## config.mk

```make
export PLATFORM = asap7
export DESIGN_NAME = fetch_queue_flat
export DESIGN_NICKNAME = d
export VERILOG_FILES = /design/src/rtl/fetch_pkg.sv /design/src/rtl/fetch_queue_if.sv /design/src/rtl/fetch_queue_sync_fifo.sv /design/src/rtl/fetch_queue.sv /design/src/flat_wrapper.sv
export SDC_FILE = /design/constraint.sdc
export NUM_CORES = 1
export LEC_CHECK = 0
export ABC_CLOCK_PERIOD_IN_PS = 590
export CORE_ASPECT_RATIO = 1.5
export CORE_MARGIN = 1.2
export CORE_UTILIZATION = 57
export CORNER = WC
export DETAILED_ROUTE_END_ITERATION = 10
export DONT_BUFFER_PORTS = 1
export PLACE_DENSITY = 0.78
export SLEW_MARGIN = 25
export SYNTH_ARGS = -nofsm -noshare
export SYNTH_HDL_FRONTEND = slang
export SYNTH_SLANG_ARGS = --single-unit
```

## constraint.sdc

```tcl
# times in ps, capacitances in fF
create_clock -name clk -period 590 [get_ports clk]
set_clock_uncertainty 5 [all_clocks]
set_input_delay 29.5 -clock clk [delete_from_list [all_inputs] [get_ports clk]]
set_output_delay 29.5 -clock clk [all_outputs]
set_load 1 [all_outputs]
```

## src/rtl/fetch_pkg.sv

```systemverilog
// Shared definitions for the instruction-fetch unit: instruction size,
// the queue entry layout and the credit/occupancy counter width.
package fetch_pkg;

  localparam int ILEN_BYTES = 4;

  // Queue entry for the default 32-bit configuration: PC and instruction word.
  typedef struct packed {
    logic [31:0] pc;
    logic [31:0] insn;
  } fetch_entry_t;

  // Counters must hold the value DEPTH itself, hence one bit above log2.
  function automatic int cnt_width(input int depth);
    return $clog2(depth) + 1;
  endfunction

endpackage

```

## src/rtl/fetch_queue_if.sv

```systemverilog
// Fetch unit bus: request/response channel to instruction memory, the
// redirect input and the instruction channel towards decode.
interface fetch_queue_if #(
  parameter int DWIDTH = 32,
  parameter int AWIDTH = 32
);
  logic              imem_req_valid;
  logic              imem_req_ready;
  logic [AWIDTH-1:0] imem_req_addr;
  logic              imem_rsp_valid;
  logic [DWIDTH-1:0] imem_rsp_data;
  logic              redirect_valid;
  logic [AWIDTH-1:0] redirect_pc;
  logic              insn_valid;
  logic              insn_ready;
  logic [AWIDTH-1:0] pc_o;
  logic [DWIDTH-1:0] insn_o;

  // Fetch unit side.
  modport master (
    output imem_req_valid, imem_req_addr, insn_valid, pc_o, insn_o,
    input  imem_req_ready, imem_rsp_valid, imem_rsp_data,
           redirect_valid, redirect_pc, insn_ready
  );

  // Memory / decode / branch-unit side.
  modport slave (
    input  imem_req_valid, imem_req_addr, insn_valid, pc_o, insn_o,
    output imem_req_ready, imem_rsp_valid, imem_rsp_data,
           redirect_valid, redirect_pc, insn_ready
  );
endinterface

```

## src/rtl/fetch_queue_sync_fifo.sv

```systemverilog
// Small synchronous FIFO of an arbitrary packed type with a flush input.
// DEPTH must be a power of two so the pointers wrap naturally.
module sync_fifo
  import fetch_pkg::*;
#(
  parameter type T     = logic [31:0],
  parameter int  DEPTH = 4,
  localparam int CW    = cnt_width(DEPTH),
  localparam int PW    = $clog2(DEPTH)
) (
  input  logic          clk,
  input  logic          rst,
  input  logic          push,
  input  T              push_data,
  input  logic          pop,
  input  logic          flush,
  output logic [CW-1:0] count,
  output T              head
);

  T              mem [DEPTH];
  logic [PW-1:0] wr_ptr;
  logic [PW-1:0] rd_ptr;

  // Pointer and occupancy update; flush discards everything, including a
  // same-cycle pop which has already been consumed by the reader.
  // NOTE: sequential state uses non-blocking assignments so every flop
  // samples the pre-edge values regardless of statement order.
  always_ff @(posedge clk) begin
    if (!rst) begin
      wr_ptr <= '0;
      rd_ptr <= '0;
      count  <= '0;
    end else if (flush) begin
      wr_ptr <= '0;
      rd_ptr <= '0;
      count  <= '0;
    end else begin
      if (push) wr_ptr <= wr_ptr + 1'b1;
      if (pop)  rd_ptr <= rd_ptr + 1'b1;
      count <= count + CW'(push) - CW'(pop);
    end
  end

  // Storage write.
  // NOTE: the storage array has no reset; validity is tracked by count,
  // so clearing it would only cost reset fan-out.
  always_ff @(posedge clk) begin
    if (push && !flush) mem[wr_ptr] <= push_data;
  end

  assign head = mem[rd_ptr];

endmodule

```

## src/rtl/fetch_queue.sv

```systemverilog
// Decoupled instruction fetch: sequential PC generator with outstanding
// request credit, in-order response capture into a queue, and redirect
// with flush and discard of in-flight responses.
module fetch_queue
  import fetch_pkg::*;
#(
  parameter int                DWIDTH   = 32,
  parameter int                AWIDTH   = 32,
  parameter logic [AWIDTH-1:0] BASEADDR = 32'h01000000,
  parameter int                DEPTH    = 4
) (
  input logic           clk,
  input logic           rst,
  fetch_queue_if.master bus
);

  localparam int CW = cnt_width(DEPTH);

  typedef struct packed {
    logic [AWIDTH-1:0] pc;
    logic [DWIDTH-1:0] insn;
  } entry_t;

  logic [AWIDTH-1:0] fetch_pc;
  logic [AWIDTH-1:0] rsp_pc;
  logic [AWIDTH-1:0] redirect_aligned;
  logic [CW-1:0]     outstanding;
  logic [CW-1:0]     outstanding_nxt;
  logic [CW-1:0]     drop;
  logic [CW-1:0]     drop_nxt;
  logic [CW-1:0]     count;
  logic              credit_ok;
  logic              req_fire;
  logic              push;
  logic              pop;
  entry_t            push_data;
  entry_t            head;

  assign redirect_aligned = {bus.redirect_pc[AWIDTH-1:2], 2'b00};

  // Requests in flight plus queued entries never exceed the queue size,
  // so every response has a free slot waiting for it.
  assign credit_ok = ({1'b0, outstanding} + {1'b0, count}) < (CW + 1)'(DEPTH);

  assign bus.imem_req_valid = rst && !bus.redirect_valid && credit_ok;
  assign bus.imem_req_addr  = fetch_pc;
  assign req_fire           = bus.imem_req_valid && bus.imem_req_ready;

  // A response is kept only when nothing older is pending discard and no
  // redirect is flushing the queue this cycle.
  assign push      = bus.imem_rsp_valid && (drop == '0) && !bus.redirect_valid;
  assign push_data = '{pc: rsp_pc, insn: bus.imem_rsp_data};

  assign bus.insn_valid = rst && (count != '0);
  assign pop            = bus.insn_valid && bus.insn_ready;
  assign bus.pc_o       = bus.insn_valid ? head.pc   : '0;
  assign bus.insn_o     = bus.insn_valid ? head.insn : '0;

  // Credit and discard bookkeeping; a redirect marks everything still in
  // flight after this cycle's response for discard.
  // NOTE: every output of a combinational block gets a default first so no
  // path leaves it unassigned and no latch is inferred.
  always_comb begin
    outstanding_nxt = outstanding + CW'(req_fire) - CW'(bus.imem_rsp_valid);
    drop_nxt        = drop;
    if (bus.imem_rsp_valid && (drop != '0)) drop_nxt = drop - 1'b1;
    if (bus.redirect_valid)                 drop_nxt = outstanding_nxt;
  end

  // PC, credit and discard state.
  always_ff @(posedge clk) begin
    if (!rst) begin
      fetch_pc    <= BASEADDR;
      rsp_pc      <= BASEADDR;
      outstanding <= '0;
      drop        <= '0;
    end else begin
      outstanding <= outstanding_nxt;
      drop        <= drop_nxt;
      if (bus.redirect_valid) begin
        fetch_pc <= redirect_aligned;
        rsp_pc   <= redirect_aligned;
      end else begin
        if (req_fire) fetch_pc <= fetch_pc + AWIDTH'(ILEN_BYTES);
        if (push)     rsp_pc   <= rsp_pc + AWIDTH'(ILEN_BYTES);
      end
    end
  end

  sync_fifo #(
    .T     (entry_t),
    .DEPTH (DEPTH)
  ) u_queue (
    .clk       (clk),
    .rst       (rst),
    .push      (push),
    .push_data (push_data),
    .pop       (pop),
    .flush     (bus.redirect_valid),
    .count     (count),
    .head      (head)
  );

endmodule

```

## src/flat_wrapper.sv

```systemverilog
// flat-port wrapper written by rule: the top's interface ports become plain ports
module fetch_queue_flat import fetch_pkg::*;
#(
  parameter int                DWIDTH   = 32,
  parameter int                AWIDTH   = 32,
  parameter logic [AWIDTH-1:0] BASEADDR = 32'h01000000,
  parameter int                DEPTH    = 4
)
  (clk, rst, bus_imem_req_valid, bus_imem_req_addr, bus_insn_valid, bus_pc_o, bus_insn_o, bus_imem_req_ready, bus_imem_rsp_valid, bus_imem_rsp_data, bus_redirect_valid, bus_redirect_pc, bus_insn_ready);
  fetch_queue_if #(.DWIDTH(DWIDTH), .AWIDTH(AWIDTH)) bus_i ();
  input logic clk;
  input logic rst;
  output wire logic [$bits(bus_i.imem_req_valid)-1:0] bus_imem_req_valid;
  output wire logic [$bits(bus_i.imem_req_addr)-1:0] bus_imem_req_addr;
  output wire logic [$bits(bus_i.insn_valid)-1:0] bus_insn_valid;
  output wire logic [$bits(bus_i.pc_o)-1:0] bus_pc_o;
  output wire logic [$bits(bus_i.insn_o)-1:0] bus_insn_o;
  input wire logic [$bits(bus_i.imem_req_ready)-1:0] bus_imem_req_ready;
  input wire logic [$bits(bus_i.imem_rsp_valid)-1:0] bus_imem_rsp_valid;
  input wire logic [$bits(bus_i.imem_rsp_data)-1:0] bus_imem_rsp_data;
  input wire logic [$bits(bus_i.redirect_valid)-1:0] bus_redirect_valid;
  input wire logic [$bits(bus_i.redirect_pc)-1:0] bus_redirect_pc;
  input wire logic [$bits(bus_i.insn_ready)-1:0] bus_insn_ready;
  assign bus_imem_req_valid = bus_i.imem_req_valid;
  assign bus_imem_req_addr = bus_i.imem_req_addr;
  assign bus_insn_valid = bus_i.insn_valid;
  assign bus_pc_o = bus_i.pc_o;
  assign bus_insn_o = bus_i.insn_o;
  assign bus_i.imem_req_ready = bus_imem_req_ready;
  assign bus_i.imem_rsp_valid = bus_imem_rsp_valid;
  assign bus_i.imem_rsp_data = bus_imem_rsp_data;
  assign bus_i.redirect_valid = bus_redirect_valid;
  assign bus_i.redirect_pc = bus_redirect_pc;
  assign bus_i.insn_ready = bus_insn_ready;
  fetch_queue #(.DWIDTH(DWIDTH), .AWIDTH(AWIDTH), .BASEADDR(BASEADDR), .DEPTH(DEPTH)) u_core (.clk(clk), .rst(rst), .bus(bus_i));
endmodule
```

## asap7_excerpts/config.mk

```make
# From asap7/config.mk (excerpt)
# The design's config.mk overrides what is set with ?=.
export DONT_USE_CELLS          = *x1p*_ASAP7* *xp*_ASAP7*
export DONT_USE_CELLS          += SDF* ICG*
export IO_PLACER_H             ?= M4
export IO_PLACER_V             ?= M5
export PLACE_DENSITY ?= 0.60
export MIN_ROUTING_LAYER       ?= M2
export MIN_CLK_ROUTING_LAYER   ?= M4
export MAX_ROUTING_LAYER       ?= M7
```

## asap7_excerpts/tech.lef

```lef
# From asap7/lef/asap7_tech_1x_201209.lef (excerpt)
LAYER M1
  TYPE ROUTING ;
  DIRECTION VERTICAL ;
  PITCH 0.036 ;
  WIDTH 0.018 ;
END M1
LAYER M2
  TYPE ROUTING ;
  DIRECTION HORIZONTAL ;
  WIDTH 0.018 ;
  PITCH 0.045 0.036 ;
END M2
LAYER M3
  TYPE ROUTING ;
  DIRECTION VERTICAL ;
  PITCH 0.036 ;
  WIDTH 0.018 ;
END M3
LAYER M4
  TYPE ROUTING ;
  DIRECTION HORIZONTAL ;
  PITCH 0.048 ;
  WIDTH 0.024 ;
END M4
LAYER M5
  TYPE ROUTING ;
  DIRECTION VERTICAL ;
  PITCH 0.048 ;
  WIDTH 0.024 ;
END M5
LAYER M6
  TYPE ROUTING ;
  DIRECTION HORIZONTAL ;
  PITCH 0.064 ;
  WIDTH 0.032 ;
END M6
LAYER M7
  TYPE ROUTING ;
  DIRECTION VERTICAL ;
  PITCH 0.064 ;
  WIDTH 0.032 ;
  TYPE ROUTING ;
  DIRECTION VERTICAL ;
END M7
# From asap7/lef/asap7sc7p5t_28_R_1x_220121a.lef (excerpt)
SITE asap7sc7p5t
  CLASS CORE ;
  SIZE 0.054 BY 0.270 ;
END asap7sc7p5t
```

## asap7_excerpts/setRC.tcl

```tcl
# From asap7/setRC.tcl (excerpt)
# Resistance in kohm and capacitance in fF, per um of wire. Final timing uses extracted values instead.
set_layer_rc -layer M2 -resistance 4.62311E-02 -capacitance 1.84542E-01
set_layer_rc -layer M3 -resistance 3.63251E-02 -capacitance 1.53955E-01
set_layer_rc -layer M4 -resistance 2.03083E-02 -capacitance 1.89434E-01
set_layer_rc -layer M5 -resistance 1.93005E-02 -capacitance 1.71593E-01
set_layer_rc -layer M6 -resistance 1.18619E-02 -capacitance 1.76146E-01
set_layer_rc -layer M7 -resistance 1.25311E-02 -capacitance 1.47030E-01
set_wire_rc -signal -resistance 3.23151E-02 -capacitance 1.73323E-01
set_wire_rc -clock -resistance 5.13971E-02 -capacitance 1.44549E-01
```

## asap7_excerpts/cells.lib

```liberty
/* Parts of the Liberty data used for synthesis and timing (excerpt, values as in the source). It
   holds, for a selection of cell families, the type with the most instances after synthesis (run
   1). Some cells of the worst setup path after synthesis (run 1) are included. Some of that path's
   arcs have their delay table, with only the index points near the path's slews and loads. Where
   several tables fit an arc's edges, the slowest sets its delay; tables that set no delay on this
   path are left out. Units and nominal conditions, the same in each file, are given once.
   Everything else is left out. */
/* asap7/lib/NLDM/asap7sc7p5t_AO_RVT_SS_nldm_211120.lib.gz */
library (asap7sc7p5t_AO_RVT_SS_nldm_211120) {
  delay_model : table_lookup;
  capacitive_load_unit (1,ff);
  leakage_power_unit : "1pW";
  time_unit : "1ps";
  voltage_unit : "1V";
  nom_temperature : 100;
  nom_voltage : 0.63;
  operating_conditions (PVT_0P63V_100C) {
    process : 1;
    temperature : 100;
    voltage : 0.63;
  }
  lu_table_template (delay_template_7x7_x1) {
    variable_1 : input_net_transition;
    variable_2 : total_output_net_capacitance;
  }
  cell (AO21x1_ASAP7_75t_R) {
    area : 0.08748;
    leakage_power () {
      value : 1595.57;
    }
    pin (Y) {
      direction : output;
      function : "(A1 * A2) + (B)";
      timing () {
        related_pin : "A2";
        timing_sense : positive_unate;
        timing_type : combinational;
        cell_rise (delay_template_7x7_x1) {
          index_1 ("10, 20");
          index_2 ("0.72, 1.44");
          values ( \
            "25.9485, 31.1672", \
            "29.2245, 34.4322" \
          );
        }
      }
    }
    pin (A1) {
      direction : input;
      capacitance : 0.514506;
    }
    pin (A2) {
      direction : input;
      capacitance : 0.528252;
    }
    pin (B) {
      direction : input;
      capacitance : 0.529141;
    }
  }
}
/* asap7/lib/NLDM/asap7sc7p5t_INVBUF_RVT_SS_nldm_220122.lib.gz */
library (asap7sc7p5t_INVBUF_RVT_SS_nldm_211120) {
  cell (INVx1_ASAP7_75t_R) {
    area : 0.04374;
    leakage_power () {
      value : 707.158;
    }
    pin (Y) {
      direction : output;
      function : "!A";
    }
    pin (A) {
      direction : input;
      capacitance : 0.578766;
    }
  }
}
/* asap7/lib/NLDM/asap7sc7p5t_OA_RVT_SS_nldm_211120.lib.gz */
library (asap7sc7p5t_OA_RVT_SS_nldm_211120) {
  lu_table_template (delay_template_7x7_x1) {
    variable_1 : input_net_transition;
    variable_2 : total_output_net_capacitance;
  }
  cell (OA211x2_ASAP7_75t_R) {
    area : 0.11664;
    pin (Y) {
      direction : output;
      function : "(A1 * B * C) + (A2 * B * C)";
      timing () {
        related_pin : "A2";
        timing_sense : positive_unate;
        timing_type : combinational;
        cell_rise (delay_template_7x7_x1) {
          index_1 ("40, 80, 160");
          index_2 ("1.44, 2.88");
          values ( \
            "47.8231, 54.2805", \
            "58.3375, 64.9339", \
            "72.3161, 79.0523" \
          );
        }
      }
    }
    pin (A1) {
      direction : input;
      capacitance : 0.452518;
    }
    pin (A2) {
      direction : input;
      capacitance : 0.481403;
    }
    pin (B) {
      direction : input;
      capacitance : 0.364942;
    }
    pin (C) {
      direction : input;
      capacitance : 0.375156;
    }
  }
  cell (OA21x2_ASAP7_75t_R) {
    area : 0.10206;
    leakage_power () {
      value : 2495.68;
    }
    pin (Y) {
      direction : output;
      function : "(A1 * B) + (A2 * B)";
    }
    pin (A1) {
      direction : input;
      capacitance : 0.513005;
    }
    pin (A2) {
      direction : input;
      capacitance : 0.542924;
    }
    pin (B) {
      direction : input;
      capacitance : 0.531608;
    }
  }
}
/* asap7/lib/NLDM/asap7sc7p5t_SEQ_RVT_SS_nldm_220123.lib */
library (asap7sc7p5t_SEQ_RVT_SS_nldm_220123) {
  lu_table_template (delay_template_7x7) {
    variable_1 : input_net_transition;
    variable_2 : total_output_net_capacitance;
  }
  cell (DFFHQNx1_ASAP7_75t_R) {
    area : 0.2916;
    leakage_power () {
      value : 3148.24;
    }
    pin (QN) {
      direction : output;
      function : "IQN";
      timing () {
        related_pin : "CLK";
        timing_sense : non_unate;
        timing_type : rising_edge;
        cell_rise (delay_template_7x7) {
          index_1 ("5, 10, 20");
          index_2 ("2.88, 5.76, 11.52");
          values ( \
            "89.0468, 110.158, 148.157", \
            "90.8545, 111.962, 149.964", \
            "94.5251, 115.641, 153.635" \
          );
        }
      }
    }
    pin (CLK) {
      direction : input;
      capacitance : 0.446638;
    }
    pin (D) {
      direction : input;
      capacitance : 0.524726;
    }
    ff (IQN,IQNN) {
      clocked_on : "CLK";
      next_state : "!D";
    }
  }
}
/* asap7/lib/NLDM/asap7sc7p5t_SIMPLE_RVT_SS_nldm_211120.lib.gz */
library (asap7sc7p5t_SIMPLE_RVT_SS_nldm_211120) {
  lu_table_template (delay_template_7x7_x1) {
    variable_1 : input_net_transition;
    variable_2 : total_output_net_capacitance;
  }
  cell (AND2x2_ASAP7_75t_R) {
    area : 0.08748;
    pin (Y) {
      direction : output;
      function : "(A * B)";
      timing () {
        related_pin : "B";
        timing_sense : positive_unate;
        timing_type : combinational;
        cell_rise (delay_template_7x7_x1) {
          index_1 ("10, 20");
          index_2 ("1.44, 2.88, 5.76");
          values ( \
            "29.6422, 35.3243, 45.3045", \
            "32.8624, 38.5289, 48.544" \
          );
        }
      }
    }
    pin (A) {
      direction : input;
      capacitance : 0.447496;
    }
    pin (B) {
      direction : input;
      capacitance : 0.490388;
    }
  }
  cell (FAx1_ASAP7_75t_R) {
    area : 0.20412;
    pin (CON) {
      direction : output;
      function : "(!A * !B) + (!A * !CI) + (!B * !CI)";
      timing () {
        related_pin : "CI";
        timing_sense : negative_unate;
        timing_type : combinational;
        when : "(!A * B)";
        cell_rise (delay_template_7x7_x1) {
          index_1 ("20, 40");
          index_2 ("0.72, 1.44");
          values ( \
            "32.0129, 41.5366", \
            "38.159, 47.5405" \
          );
        }
      }
    }
    pin (SN) {
      direction : output;
      function : "(A * B * !CI) + (A * !B * CI) + (!A * B * CI) + (!A * !B * !CI)";
    }
    pin (A) {
      direction : input;
      capacitance : 1.68142;
    }
    pin (B) {
      direction : input;
      capacitance : 1.83977;
    }
    pin (CI) {
      direction : input;
      capacitance : 1.3961;
    }
  }
  cell (NAND2x1_ASAP7_75t_R) {
    area : 0.08748;
    leakage_power () {
      value : 1019.9;
    }
    pin (Y) {
      direction : output;
      function : "(!A) + (!B)";
      timing () {
        related_pin : "A";
        timing_sense : negative_unate;
        timing_type : combinational;
        cell_fall (delay_template_7x7_x1) {
          index_1 ("40, 80");
          index_2 ("0.72, 1.44");
          values ( \
            "18.3263, 22.4295", \
            "23.3257, 28.7459" \
          );
        }
      }
    }
    pin (A) {
      direction : input;
      capacitance : 0.924899;
    }
    pin (B) {
      direction : input;
      capacitance : 0.924444;
    }
  }
  cell (XNOR2x2_ASAP7_75t_R) {
    area : 0.16038;
    pin (Y) {
      direction : output;
      function : "(A * B) + (!A * !B)";
      timing () {
        related_pin : "B";
        timing_sense : negative_unate;
        timing_type : combinational;
        when : "!A";
        cell_rise (delay_template_7x7_x1) {
          index_1 ("5, 10, 20");
          index_2 ("1.44, 2.88");
          values ( \
            "42.586, 47.8199", \
            "43.8185, 49.056", \
            "46.7809, 52.0103" \
          );
        }
      }
    }
    pin (A) {
      direction : input;
      capacitance : 0.902191;
    }
    pin (B) {
      direction : input;
      capacitance : 0.858791;
    }
  }
}
```

### Yosys cells after proc, flatten, opt, wreduce, memory -nomap -nowiden

Memories as Yosys holds them, arrays and structs flattened. A register that Yosys moved wholly into a read port is not among the register bits.
Cells that the tools add are included.

| operators by class | value |
|---|---|
| magnitude comparators | 1 |
| $add $sub $neg | 10 |
| bitwise gates (word level) | 1 |
| reduce and logical (&&, ||, !) cells | 17 |
| multiplexer cells | 12 |

Operator list:

| cell | number |
|---|---|
| $mux W32 | 6 |
| $add A32 B3 Y32 const B | 2 |
| $logic_and A1 B1 Y1 | 9 |
| $add A3 B1 Y3 | 2 |
| $mux W3 | 2 |
| $reduce_bool A2 Y1 | 3 |
| $reduce_bool A3 Y1 | 2 |
| $sub A3 B1 Y3 | 2 |
| $add A2 B1 Y2 const B | 2 |
| $add A3 B3 Y4 | 1 |
| $lt A4 B3 Y1 const B | 1 |
| $mux W2 | 2 |
| $logic_not A3 Y1 | 1 |
| $sub A3 B1 Y3 const B | 1 |
| $mux W1 | 2 |
| $reduce_or A2 Y1 | 1 |
| $logic_not A1 Y1 | 1 |
| $not A1 Y1 | 1 |

| storage, ports and cells | value |
|---|---|
| memory bits (writable) | 256 |
| output and inout bits | 98 |
| flip-flop bits (word level) | 77 |
| memories | 1 |
| input bits | 70 |

Memories:

| name | words | bits a word | read ports | clocked after memory_dff | write ports | line | RTL |
|---|---|---|---|---|---|---|---|
| u_core.u_queue.mem | 4 | 64 | 1 | 1 | 1 | fetch_queue_sync_fifo.sv:21 | `T mem [DEPTH];` |

### Depth between registers and ports, before layout

Gate-level depths: netlist (run 1).

| logic depth | value |
|---|---|
| depth after elaboration | 7 |
| depth in mapped cells | 11 |
| depth with buffers taken out | 8 |

### Modules after synthesis

From an unflattened synthesis (run 1), not the netlist that was laid out.

| second synthesis, totals | value |
|---|---|
| cell total of the unflattened synthesis | 2158 |
| area total of the unflattened synthesis | 258.139 sq um |

Modules (own cells, without submodules):

| module | cells each | instances | area an instance (sq um) | sequential area each (sq um) |
|---|---|---|---|---|
| sync_fifo | 1571 | 1 | 191.231 | 77.274 |
| fetch_queue | 587 | 1 | 66.908 | 19.246 |

### Worst setup path before layout (run 1)

OpenSTA, ideal clock, no wires.

| timing path | value |
|---|---|
| path type | register to register |
| start point | register u_core.u_queue.count[1] |
| end point | register u_core.drop[2] |
| setup time | 28.9 ps |
| stages on the path, launching flop included | 11 |
| data arrival time | 570.8 ps |
| buffers on the path | 2 |
| slack | -14.6 ps |
| period minus slack after synthesis | 604.6 ps |
| required time | 556.1 ps |
| cells stage by stage | DFFHQNx1 > OA211x2 > AND5x1 > BUFx2 > BUFx2 > NAND2x1 > FAx1 > XNOR2x2 > XNOR2x2 > AND2x2 > AO21x1 |

| between the ends | value |
|---|---|
| longest elaborated chain between the ends | 7 |

RTL lines:

| element | line | RTL |
|---|---|---|
| from (decl) | fetch_queue_sync_fifo.sv:17 | `output logic [CW-1:0] count,` |
| from (signal assigned) | fetch_queue_sync_fifo.sv:41 | `count <= count + CW'(push) - CW'(pop);` |
| $add A3 B3 Y4 | fetch_queue.sv:43 | `assign credit_ok = ({1'b0, outstanding} + {1'b0, count}) < (CW + 1)'(DEPTH);` |
| $lt A4 B3 Y1 | fetch_queue.sv:43 |  |
| $logic_and A1 B1 Y1 | fetch_queue.sv:45 | `assign bus.imem_req_valid = rst && !bus.redirect_valid && credit_ok;` |
| $logic_and A1 B1 Y1 | fetch_queue.sv:47 | `assign req_fire = bus.imem_req_valid && bus.imem_req_ready;` |
| $add A3 B1 Y3 | fetch_queue.sv:64 | `outstanding_nxt = outstanding + CW'(req_fire) - CW'(bus.imem_rsp_valid);` |
| $sub A3 B1 Y3 | fetch_queue.sv:64 |  |
| $mux W3 | fetch_queue.sv:67 | `if (bus.redirect_valid) drop_nxt = outstanding_nxt;` |
| to (signal assigned) | fetch_queue.sv:79 | `drop <= drop_nxt;` |
| to (decl) | fetch_queue.sv:29 | `logic [CW-1:0] drop;` |

No other way between the ends.
A chain may end at the register's enable or synchronous reset.

### Cells and area after synthesis (run 1), for the excerpt's cell types

Cells by type:

| cell | number | area of all instances (sq um) |
|---|---|---|
| DFFHQNx1 | 323 | 94.187 |
| NAND2x1 | 213 | 18.633 |
| OA21x2 | 182 | 18.575 |
| INVx1 | 178 | 7.786 |
| AO21x1 | 152 | 13.297 |
| AND2x2 | 144 | 12.597 |
| OA211x2 | 134 | 15.630 |
| XNOR2x2 | 14 | 2.245 |
| FAx1 | 2 | 0.408 |
| other types (29) | 510 | 49.062 |
| all cells | 1852 | 232.420 |

### Cell delays on the worst setup path before layout (run 1)

OpenSTA, ideal clock, no wires.

| launch | value |
|---|---|
| path type | register to register |
| clock arrival at the launching flip-flop | 0.0 ps |

Arc by arc:

| cell | arc | edges | input slew (ps) | fanout | output load (fF) | arc delay (ps) | arrival at the output (ps) |
|---|---|---|---|---|---|---|---|
| DFFHQNx1 | CLK -> QN | rise -> rise | 0.0 | 5 | 4.36 | 98.1 | 98.1 |
| OA211x2 | A2 -> Y | rise -> rise | 78.6 | 2 | 0.94 | 55.7 | 153.8 |
| AND5x1 | D -> Y | rise -> rise | 20.5 | 9 | 4.90 | 88.8 | 242.6 |
| BUFx2 | A -> Y | rise -> rise | 82.6 | 10 | 4.99 | 60.0 | 302.6 |
| BUFx2 | A -> Y | rise -> rise | 42.6 | 10 | 5.21 | 50.5 | 353.1 |
| NAND2x1 | A -> Y | rise -> fall | 42.9 | 1 | 1.40 | 22.6 | 375.7 |
| FAx1 | CI -> CON | fall -> rise | 21.8 | 1 | 0.86 | 34.4 | 410.1 |
| XNOR2x2 | B -> Y | rise -> fall | 60.1 | 1 | 0.77 | 62.7 | 472.8 |
| XNOR2x2 | B -> Y | fall -> rise | 15.7 | 1 | 0.49 | 42.0 | 514.8 |
| AND2x2 | B -> Y | rise -> rise | 13.8 | 2 | 1.05 | 29.3 | 544.2 |
| AO21x1 | A2 -> Y | rise -> rise | 16.3 | 1 | 0.52 | 26.6 | 570.8 |

| end of the path | value |
|---|---|
| data arrival time | 570.8 ps |
| required time | 556.1 ps |
| slack | -14.6 ps |

==> results of run 1 <==
-- per-stage QoR --
step | setup WS, ps | hold WS, ps
6_report | 6.237 | 8.389
4_1_cts | 13.60 | 3.090
5_1_grt | 8.083 | 4.317
2_1_floorplan | 16.01 | 37.22
3_3_place_gp | 65.06 | 33.70
3_5_place_dp | 60.90 | 33.80
-- power groups by stage --
| stage | Combinational [mW] | Sequential (mW) | Clock (mW) |
|---|---|---|---|
| 2_1_floorplan | 0.317 | 0.798 | 0 |
| 3_3_place_gp | 0.324 | 0.806 | 0 |
| 3_5_place_dp | 0.329 | 0.808 | 0 |
| 4_1_cts | 0.407 | 0.791 | 0.345 |
| 5_1_grt | 0.433 | 0.797 | 0.359 |
| 6_report | 0.411 | 0.790 | 0.343 |
-- per-layer routing --
| metal | vias up | global-route usage |
|---|---|---|
| M2 | 9011 | 0.2379 |
| M4 | 95 | 0.02765 |
| M7 | - | 0 |
| M1 | 6569 | - |
| M3 | 946 | 0.2484 |
| M6 | 0 | 0 |
| M5 | 0 | 0.01663 |
-- final cells by class --
| cell class | count | area, um^2 | share of cell area |
|---|---|---|---|
| multi-input cells | 1186 | 118.3 | 0.4574 |
| flip-flops and latches | 323 | 94.23 | 0.3643 |
| repair buffers | 344 | 26.33 | 0.1018 |
| inverters | 178 | 7.800 | 0.03016 |
| clock buffers | 25 | 6.357 | 0.02458 |
| well taps | 182 | 5.307 | 0.02052 |
| tie cells | 4 | 0.1750 | 0.0006764 |
| clock inverters | 2 | 0.1458 | 0.0005637 |
-- state kept, by name (all words and copies together), names as in the netlist, named ones only --
name,count
u_core.u_queue.wr_ptr,2
u_core.u_queue.count,3
u_core.u_queue.rd_ptr,2
u_core.bus.imem_req_addr,30
u_core.rsp_pc,30
u_core.outstanding,3
u_core.drop,3
u_core.u_queue.mem,248
-- kinds of logic (layout without fill, tap and decap cells) --
logic type	after synthesis	count (layout)	share of synthesized area
AOI/OAI and AO/OA	577	577	0.2636
xor gates and xnor gates	27	27	0.01863
adders and majority gates	2	2	0.001756
buffers and inverters	342	549	0.08657
DFF	323	323	0.4052
other	1	4	0.0001882
and+or+nand+nor	580	580	0.2240
-- worst paths after layout --
path                                       startpoint                                         to  slack (ps)
hold reg to reg   u_core.u_queue.mem[0][35]$_DFFE_PP_        u_core.u_queue.mem[0][35]$_DFFE_PP_          75
setup / recovery                                 flop                              bus_insn_o[2]           6
setup reg to reg   u_core.u_queue.count[1]$_SDFF_PP0_  u_core.bus.imem_req_addr[29]$_SDFFE_PN0P_          28
hold / removal                    bus_redirect_pc[17]  u_core.bus.imem_req_addr[17]$_SDFFE_PN0P_           8
-- worst register-to-register path, delay by kind of cell (launching register included) --
family	cells	stage delay (ps)
DFF	1	113
buffers and inverters	3	115
and+or+nand+nor	2	155
AOI/OAI and AO/OA	3	168
-- placed cells by master (no fill, tap or decap), drive strengths merged, types with 51 or more instances in the layout --
cell | netlist | final
OA21 | 182 | 182
OA211 | 134 | 134
DFFHQN | 323 | 323
AO21 | 152 | 152
INV | 178 | 180
NOR2 | 88 | 88
BUF | 164 | 369
NAND2 | 213 | 213
AOI21 | 51 | 51
AND2 | 144 | 144
-- timing repair --
action                                  in CTS  in global routing
endpoints found under the setup margin       0                  3
hold buffers                               300                  1
endpoints found under the hold margin      203                  6
==> results.json, run 1 <==
{
  "setup_viol": 0,
  "cp_slowest_stage_delay_ps": 152,
  "critical_path.startpoint_type": "flop",
  "ys_warn_count": 1,
  "floorplan.die.width_um": 18.89,
  "end_kind": "primary output",
  "diodes": 0,
  "finalNetCount": 2126,
  "synth_common_cells": "323 x DFFHQNx1_ASAP7_75t_R, 213 x NAND2x1_ASAP7_75t_R, 182 x OA21x2_ASAP7_75t_R",
  "timing_hold_violations_final": 0,
  "rows": 91,
  "drc_errors": 0,
  "clock_power_share": 0.222,
  "total_power_mw": 1.545,
  "numPlacedInstances": 1914,
  "power.switching_fraction": 0.2598,
  "detailroute.wirelength.m4_um": 481,
  "dr_total_vias": 16621,
  "dominantRegCellSynth": "DFFHQNx1_ASAP7_75t_R",
  "detailedRoute.firstIterationViolations": 356,
  "wire_length_of_the_first_global_routing_pass_um": 7634,
  "grt.total_usage": 0.1104,
  "critPathArrivalTime_ps": 549,
  "die_y_um": 27.13,
  "dp_hpwl_um": 2963,
  "drtPass1Iterations": 4,
  "netlist_area_um2": 232.4,
  "max_slew_margin_vs_limit": 0.1905,
  "drt-vias-per-instance": 7.407,
  "place.port_buffers": 0,
  "wl_m3_um": 2565,
  "synth.top_cells.by_area": "DFFHQNx1_ASAP7_75t_R 41%, NAND2x1_ASAP7_75t_R 8.0%, OA21x2_ASAP7_75t_R 8.0%, OA211x2_ASAP7_75t_R 6.7%, AO21x1_ASAP7_75t_R 5.7%",
  "drive_gt1_frac": 0.4306,
  "post_synth.cell_area_avg_um2": 0.1255,
  "core_area_um2": 403.3,
  "largest_net_degree_at_the_start_of_global_routing": 77,
  "clock_tree_from_tritoncts": "built",
  "routedWlPerCell_um": 2.162,
  "async_reset_ff_frac": 0,
  "drt-total-wl_um": 4852,
  "tritoncts.num_buffers": 17,
  "num_io_pins": 168,
  "result_of_the_run": "completed",
  "critical_path_class": "flop to primary output",
  "achievable-frequency_mhz": 1713,
  "drt.antenna.violating_nets": 0,
  "power-per-cell-area_nw_per_um2": 5973,
  "cpMaxStageDelayCell": "DFFHQNx3_ASAP7_75t_R",
  "gr-total-overflow": 0,
  "synth_cells": 1852,
  "part_of_the_power_in_registers": 0.512,
  "ys_ff_latch": 323,
  "final_cell_area_um2": 258.6,
  "yosysSeqAreaShare": 0.4052,
  "cp_cell_instances": "BUFx6f -> OA211x2 -> OA21x2",
  "area.growth.synth_to_final_pct": 11.29,
  "yosys.cell_types.count": 38,
  "crit_path_max_fanout": 76,
  "rsz0062_at_grt": "no",
  "placement_cell_area_um2": 229.6,
  "critPathTopFamily": "flip-flops",
  "cp_num_buf_inv": 1,
  "post_cts.repair.setup_buffers": 0,
  "die_area_um2": 512.4,
  "post_layout_nonfiller_instances": 2244,
  "clk_pin_slew_ps": 26,
  "htree_levels": 1,
  "post-synth-top-area-cell": "DFFHQNx1_ASAP7_75t_R",
  "worst_hold_path.num_cells": 5,
  "min_path_type": "primary input to flop",
  "cts-root-to-sink-buffers": 3,
  "worst_slew_pin_slew_ps": 259.0,
  "final_period_minus_worst_setup_slack_ps": 583.8,
  "num-fill-cells": 1919,
  "min_period_over_period": 0.9894,
  "tns_ps": 0,
  "clock_latency_ps": 123,
  "cts.sink_count": 323,
  "routedLengthm2_um": 1717,
  "clock-root-buffer": "BUFx8_ASAP7_75t_R",
  "highest_layer": "M5",
  "vdd.ir_drop.worst_mv": 5.955,
  "cellLeakagePower_nw": 3373,
  "max_cap_viol_count": 0,
  "post-synth-top-count-cell": "DFFHQNx1_ASAP7_75t_R",
  "worst-path-stages": 3,
  "vias_in_the_first_global_route": 15484,
  "pins_over_slew_limit": 0,
  "gp_congestion": 0.5247,
  "power_switching_mw": 0.4013,
  "floorplan.initialDensity": 0.5762,
  "synthDominantCellAreaShare": 0.4052,
  "power.share.combinational": 0.266,
  "final_core_density": 0.6413,
  "power.internal_mw": 1.140,
  "critical_path_required_ps": 556,
  "timing.reg2reg.worst_path_depth": 8
}
Power figures use the tool's default switching activity.
==> run 2, diff against run 1 <==
--- a/config.mk
+++ b/config.mk
@@ -12,7 +12,9 @@
 export CORNER = WC
 export DETAILED_ROUTE_END_ITERATION = 10
 export DONT_BUFFER_PORTS = 1
+export MAX_ROUTING_LAYER = M5
 export PLACE_DENSITY = 0.78
+export SETUP_SLACK_MARGIN = 20.0
 export SLEW_MARGIN = 25
 export SYNTH_ARGS = -nofsm -noshare
 export SYNTH_HDL_FRONTEND = slang
==> run 2 against run 1 <==
Net effect: die area unchanged; total power up 2.1%; maximum frequency up 4.7%; global-route usage up 3.3 points; clock power up 9.6%; final cell count up 0.67%; setup slack better by 26 ps; largest cell class unchanged.
==> results.json, run 2 (synthesis gave the netlist of run 1 again) <==
{
  "timing.hold.worst.start": "bus_insn_ready",
  "final_core_density": 0.6461,
  "timing.reg2reg.worst_path_depth": 7,
  "critical_path.reg2reg.endpoint": "u_core.bus.imem_req_addr[12]$_SDFFE_PN0P_",
  "timing_hold_violations_final": 0,
  "clock_tree_from_tritoncts": "built",
  "max_slew_margin_vs_limit": 0.3979,
  "gp_congestion": 0.5993,
  "critical_path_class": "flop to flop",
  "pins_over_slew_limit": 0,
  "floorplan.die.width_um": 18.89,
  "power_switching_mw": 0.4049,
  "min_period_over_period": 0.9454,
  "regMostFlops": "u_core.u_queue.mem",
  "drive_gt1_frac": 0.4348,
  "part_of_the_power_in_registers": 0.501,
  "wire_length_of_the_first_global_routing_pass_um": 7596,
  "clock_latency_ps": 125,
  "gr-total-overflow": 0,
  "max_cap_viol_count": 0,
  "tns_ps": 0,
  "largest_reg_flops": 248,
  "routedWlPerCell_um": 2.138,
  "cts.sink_count": 323,
  "fin_ws_ps": 32.21,
  "htree_levels": 1,
  "min_path_type": "primary input to flop",
  "end_kind": "flop",
  "tritoncts.num_buffers": 18,
  "drt.antenna.violating_nets": 0,
  "largest_net_degree_at_the_start_of_global_routing": 71,
  "ff2ff_setup_slack_ps": 32,
  "power.share.combinational": 0.261,
  "layout.cells.most_common": "BUFx2_ASAP7_75t_R",
  "total_power_mw": 1.578,
  "clock_power_share": 0.238,
  "grt.total_usage": 0.1437,
  "crit_path_max_fanout": 44,
  "clock-root-buffer": "BUFx8_ASAP7_75t_R",
  "die_area_um2": 512.4,
  "critPathArrivalTime_ps": 654,
  "diodes": 0,
  "drt-total-wl_um": 4829,
  "dr_total_vias": 16393,
  "place.port_buffers": 0,
  "post_cts.repair.setup_buffers": 0,
  "dp_hpwl_um": 3043,
  "floorplan.initialDensity": 0.5762,
  "rsz0062_at_grt": "no",
  "power.switching_fraction": 0.2567,
  "final_period_minus_worst_setup_slack_ps": 557.8,
  "setup_viol": 0,
  "power-per-cell-area_nw_per_um2": 6054,
  "clk_pin_slew_ps": 25,
  "worst_hold_path.num_cells": 5,
  "detailedRoute.firstIterationViolations": 381,
  "vdd.ir_drop.worst_mv": 5.488,
  "critical_path.startpoint_type": "flop",
  "num_io_pins": 168,
  "critical_path_required_ps": 686,
  "drc_errors": 0,
  "drt-vias-per-instance": 7.257,
  "vias_in_the_first_global_route": 15503,
  "holdWs_ps": 2.451,
  "critical_path.reg2reg.startpoint": "u_core.u_queue.count[1]$_SDFF_PP0_",
  "drtPass1Iterations": 4,
  "dpl_worst_slack_ps": 37.61,
  "cts-root-to-sink-buffers": 3,
  "die_y_um": 27.13,
  "worst_slew_pin_slew_ps": 192.7,
  "rows": 91,
  "area.growth.synth_to_final_pct": 12.13,
  "finalNetCount": 2140,
  "commonest_non_fill_non_tap_cells_in_the_layout": "337 x BUFx2_ASAP7_75t_R, 321 x DFFHQNx1_ASAP7_75t_R, 213 x NAND2x1_ASAP7_75t_R, 182 x OA21x2_ASAP7_75t_R, 177 x INVx1_ASAP7_75t_R",
  "cellLeakagePower_nw": 3416,
  "core_area_um2": 403.3,
  "power.internal_mw": 1.169,
  "result_of_the_run": "completed",
  "achievable-frequency_mhz": 1793
}
-- run 2: power by group through the flow --
stage	registers, mW	logic [mW]	clock network (mW)
floorplan	0.798	0.317	0
global placement	0.806	0.325	0
detailed placement	0.808	0.329	0
CTS	0.791	0.408	0.378
global route	0.797	0.433	0.394
finish	0.790	0.412	0.376
-- run 2: critical path, cell delays in order, from the launching register on --
cell                  delay (ps)
DFFHQNx1_ASAP7_75t_R         113
OA211x2_ASAP7_75t_R           61
AND5x2_ASAP7_75t_R            64
BUFx5_ASAP7_75t_R             68
AND5x1_ASAP7_75t_R            92
AO221x1_ASAP7_75t_R           46
AND3x1_ASAP7_75t_R            38
BUFx2_ASAP7_75t_R             28
-- run 2: worst max path at each step --
| stage | start | end | slack (ps) | cells past startpoint |
|---|---|---|---|---|
| 3_3_place_gp | u_core.u_queue.count[1]$_SDFF_PP0_ | u_core.bus.imem_req_addr[31]$_SDFFE_PN0P_ | 46 | 6 |
| 5_1_grt | flop | bus_pc_o[18] | 21 | 4 |
| 3_5_place_dp | u_core.u_queue.count[1]$_SDFF_PP0_ | u_core.bus.imem_req_addr[31]$_SDFFE_PN0P_ | 38 | 6 |
| 2_1_floorplan | u_core.u_queue.count[1]$_SDFF_PP0_ | u_core.drop[2]$_SDFFE_PN0P_ | 25 | 10 |
| 4_1_cts | u_core.u_queue.count[1]$_SDFF_PP0_ | u_core.bus.imem_req_addr[5]$_SDFFE_PN0P_ | 27 | 7 |
| 6_report | u_core.u_queue.count[1]$_SDFF_PP0_ | u_core.bus.imem_req_addr[12]$_SDFFE_PN0P_ | 32 | 7 |
-- run 2: repair_timing --
| action | in CTS | in global routing |
|---|---|---|
| endpoints found under the hold margin | 203 | 12 |
| endpoints found under the setup margin | 0 | 5 |
| hold buffers | 305 | 1 |
-- run 2: layout make-up --
class	count	area, um^2
Tap cell	182	5.307
Tie cell	4	0.1750
Inverter	178	7.800
Multi-Input combinational cell	1186	118.3
Clock inverter	1	0.1166
Fill cell	1932	142.7
Sequential cell	323	94.23
Clock buffer	28	7.348
Timing Repair Buffer	357	27.34
-- run 2: through the flow --
stage / std cells / instance area, um^2
after CTS: 2256 / 260.0
after global routing: 2259 / 260.6
after floorplan: 1855 / 232.8
after global placement: 1922 / 230.1
after detailed placement: 1922 / 230.1
final: 2259 / 260.6
-- run 2: routing by layer --
layer / routed length [um] / track usage
M7: 0 / -
M2: 1743 / 0.2365
M6: 0 / -
M5: 105 / 0.01966
M3: 2566 / 0.2525
M4: 414 / 0.02113
==> run 3, diff against run 2 <==
--- a/config.mk
+++ b/config.mk
@@ -8,12 +8,11 @@
 export ABC_CLOCK_PERIOD_IN_PS = 590
 export CORE_ASPECT_RATIO = 1.5
 export CORE_MARGIN = 1.2
-export CORE_UTILIZATION = 57
+export CORE_UTILIZATION = 40
 export CORNER = WC
 export DETAILED_ROUTE_END_ITERATION = 10
 export DONT_BUFFER_PORTS = 1
 export MAX_ROUTING_LAYER = M5
-export PLACE_DENSITY = 0.78
 export SETUP_SLACK_MARGIN = 20.0
 export SLEW_MARGIN = 25
 export SYNTH_ARGS = -nofsm -noshare
==> run 3 against run 2 <==
Net effect: total power grew 0.47%; flip-flop and latch count unchanged; die area up 38%; sequential power is essentially flat; design area increased by 0.48%; critical path type is now flop to primary output; critical endpoint is now bus_insn_o[27].
==> results.json, run 3 (synthesis gave the netlist of run 1 again) <==
{
  "result_of_the_run": "completed",
  "max_slew_margin_vs_limit": 0.3825,
  "grt.total_usage": 0.1117,
  "clock_latency_ps": 126,
  "timing.reg2reg.worst_path_depth": 7,
  "drive_gt1_frac": 0.4358,
  "commonest_non_fill_non_tap_cells_in_the_layout": "334 x BUFx2_ASAP7_75t_R, 321 x DFFHQNx1_ASAP7_75t_R, 213 x NAND2x1_ASAP7_75t_R, 182 x OA21x2_ASAP7_75t_R, 177 x INVx1_ASAP7_75t_R",
  "drt-total-wl_um": 5156,
  "power.internal_mw": 1.173,
  "worst_hold_path.num_cells": 3,
  "rows": 108,
  "wire_length_of_the_first_global_routing_pass_um": 7973,
  "timing_hold_violations_final": 0,
  "placement_cell_area_um2": 231.4,
  "min_delay_worst_endpoint": "u_core.bus.imem_req_addr[31]$_SDFFE_PN0P_",
  "die_y_um": 31.92,
  "power.switching_fraction": 0.2580,
  "dp_hpwl_um": 3295,
  "critical_path_class": "flop to primary output",
  "largest_net_degree_at_the_start_of_global_routing": 71,
  "vdd.ir_drop.worst_mv": 2.864,
  "cts-root-to-sink-buffers": 3,
  "regMostFlops": "u_core.u_queue.mem",
  "critical_path_required_ps": 556,
  "cts.sink_count": 323,
  "drt-vias-per-instance": 7.140,
  "min_path_type": "primary input to flop",
  "detailedRoute.firstIterationViolations": 279,
  "achievable-frequency_mhz": 1802,
  "total_power_mw": 1.585,
  "vias_in_the_first_global_route": 15299,
  "cpMaxStageDelayCell": "DFFHQNx3_ASAP7_75t_R",
  "clk_pin_slew_ps": 24,
  "place.port_buffers": 0,
  "critical_path.reg2reg.startpoint": "u_core.u_queue.count[1]$_SDFF_PP0_",
  "timing.hold.worst.start": "rst",
  "tritoncts.num_buffers": 19,
  "part_of_the_power_in_registers": 0.498,
  "htree_levels": 1,
  "drt.antenna.violating_nets": 0,
  "routedWlPerCell_um": 2.245,
  "core_area_um2": 571.6,
  "dr_total_vias": 16401,
  "power-per-cell-area_nw_per_um2": 6053,
  "clock-root-buffer": "BUFx8_ASAP7_75t_R",
  "gp_congestion": 0.5627,
  "setup_viol": 0,
  "drtPass1Iterations": 4,
  "layout.cells.most_common": "BUFx2_ASAP7_75t_R",
  "max_cap_viol_count": 0,
  "ff2ff_setup_slack_ps": 45,
  "num-fill-cells": 2873,
  "num_io_pins": 168,
  "largest_reg_flops": 248,
  "power_switching_mw": 0.4089,
  "worst_slew_pin_slew_ps": 197.6,
  "rsz0062_at_grt": "no",
  "pins_over_slew_limit": 0,
  "critical_path.reg2reg.endpoint": "u_core.bus.imem_req_addr[12]$_SDFFE_PN0P_",
  "crit_path_max_fanout": 29,
  "floorplan.die.width_um": 22.08,
  "drc_errors": 0,
  "floorplan.initialDensity": 0.4066,
  "finalNetCount": 2143,
  "tns_ps": 0,
  "diodes": 0,
  "clock_tree_from_tritoncts": "built",
  "area.growth.synth_to_final_pct": 12.67,
  "critical_path.startpoint_type": "flop",
  "holdWs_ps": 6.914,
  "gr-total-overflow": 0,
  "cp_slowest_stage_delay_ps": 145,
  "critPathArrivalTime_ps": 521,
  "final_period_minus_worst_setup_slack_ps": 555.1,
  "cp_cell_instances": "BUFx6f -> BUFx5 -> OA211x2 -> OA21x2",
  "clock_power_share": 0.242,
  "end_kind": "primary output",
  "min_period_over_period": 0.9408,
  "die_area_um2": 704.9,
  "cellLeakagePower_nw": 3421,
  "final_cell_area_um2": 261.9,
  "power.share.combinational": 0.260
}
==> run 3: changes by cell type in the layout (fill, tap and decap cells not counted), sizes merged <==
cell | before | now
BUF | 385 | 387
INV | 179 | 181
==> run 3: power by group through the flow <==
stage / registers (mW) / logic (mW) / clock network, mW
final: 0.789 / 0.412 / 0.384
after global routing: 0.796 / 0.435 / 0.403
after CTS: 0.790 / 0.411 / 0.390
after detailed placement: 0.807 / 0.332 / 0
after global placement: 0.806 / 0.327 / 0
after floorplan: 0.798 / 0.317 / 0
==> run 3: area by class of cell <==
type | instances | area, um^2 | share of cell area
well taps | 216 | 6.299 | 0.02405
clock inverters | 3 | 0.2479 | 0.0009465
clock buffers | 28 | 7.392 | 0.02823
tie cells | 4 | 0.1750 | 0.0006681
inverters | 178 | 7.800 | 0.02979
multi-input cells | 1186 | 118.3 | 0.4518
repair buffers | 359 | 27.43 | 0.1047
flip-flops and latches | 323 | 94.23 | 0.3598
==> run 3: worst max-delay path: cells and delay by family (launching register included) <==
kind / cells / cell delay (ps)
buffers and inverters: 2 / 123
flip-flops: 1 / 145
AO/OA/AOI/OAI: 2 / 107
==> run 3: routing by layer <==
| layer | vias to the layer above | wire, um | track usage |
|---|---|---|---|
| M1 | 6605 | - | - |
| M2 | 9041 | 2016 | 0.1912 |
| M3 | 673 | 2699 | 0.1924 |
| M4 | 82 | 358 | 0.01643 |
| M5 | 0 | 81 | 0.01218 |
| M6 | 0 | 0 | - |
| M7 | - | 0 | - |
==> run 3: metrics by stage <==
step / instances / setup slack [ps] / util
floorplan: 1855 / 25.23 / -
finish: 2297 / 34.92 / 0.4581
global route: 2297 / 21.91 / 0.4581
detailed placement: 1957 / 56.75 / 0.4048
global placement: 1957 / 61.00 / 0.4048
CTS: 2296 / 29.49 / 0.4578
==> run 3: worst max path at each step <==
stage	cells after the start	endpoint	start
detailed placement	6	u_core.bus.imem_req_addr[31]$_SDFFE_PN0P_	u_core.u_queue.count[1]$_SDFF_PP0_
finish	4	bus_insn_o[27]	flop
global placement	6	u_core.bus.imem_req_addr[31]$_SDFFE_PN0P_	u_core.u_queue.count[1]$_SDFF_PP0_
floorplan	10	u_core.drop[2]$_SDFFE_PN0P_	u_core.u_queue.count[1]$_SDFF_PP0_
global route	4	bus_insn_o[27]	flop
CTS	5	bus_insn_o[23]	flop
==> run 3: repair_timing <==
item	4_1_cts	5_1_grt
endpoints found under the hold margin	203	8
setup buffers	0	0
setup endpoints to repair	0	9
hold buffers	308	1
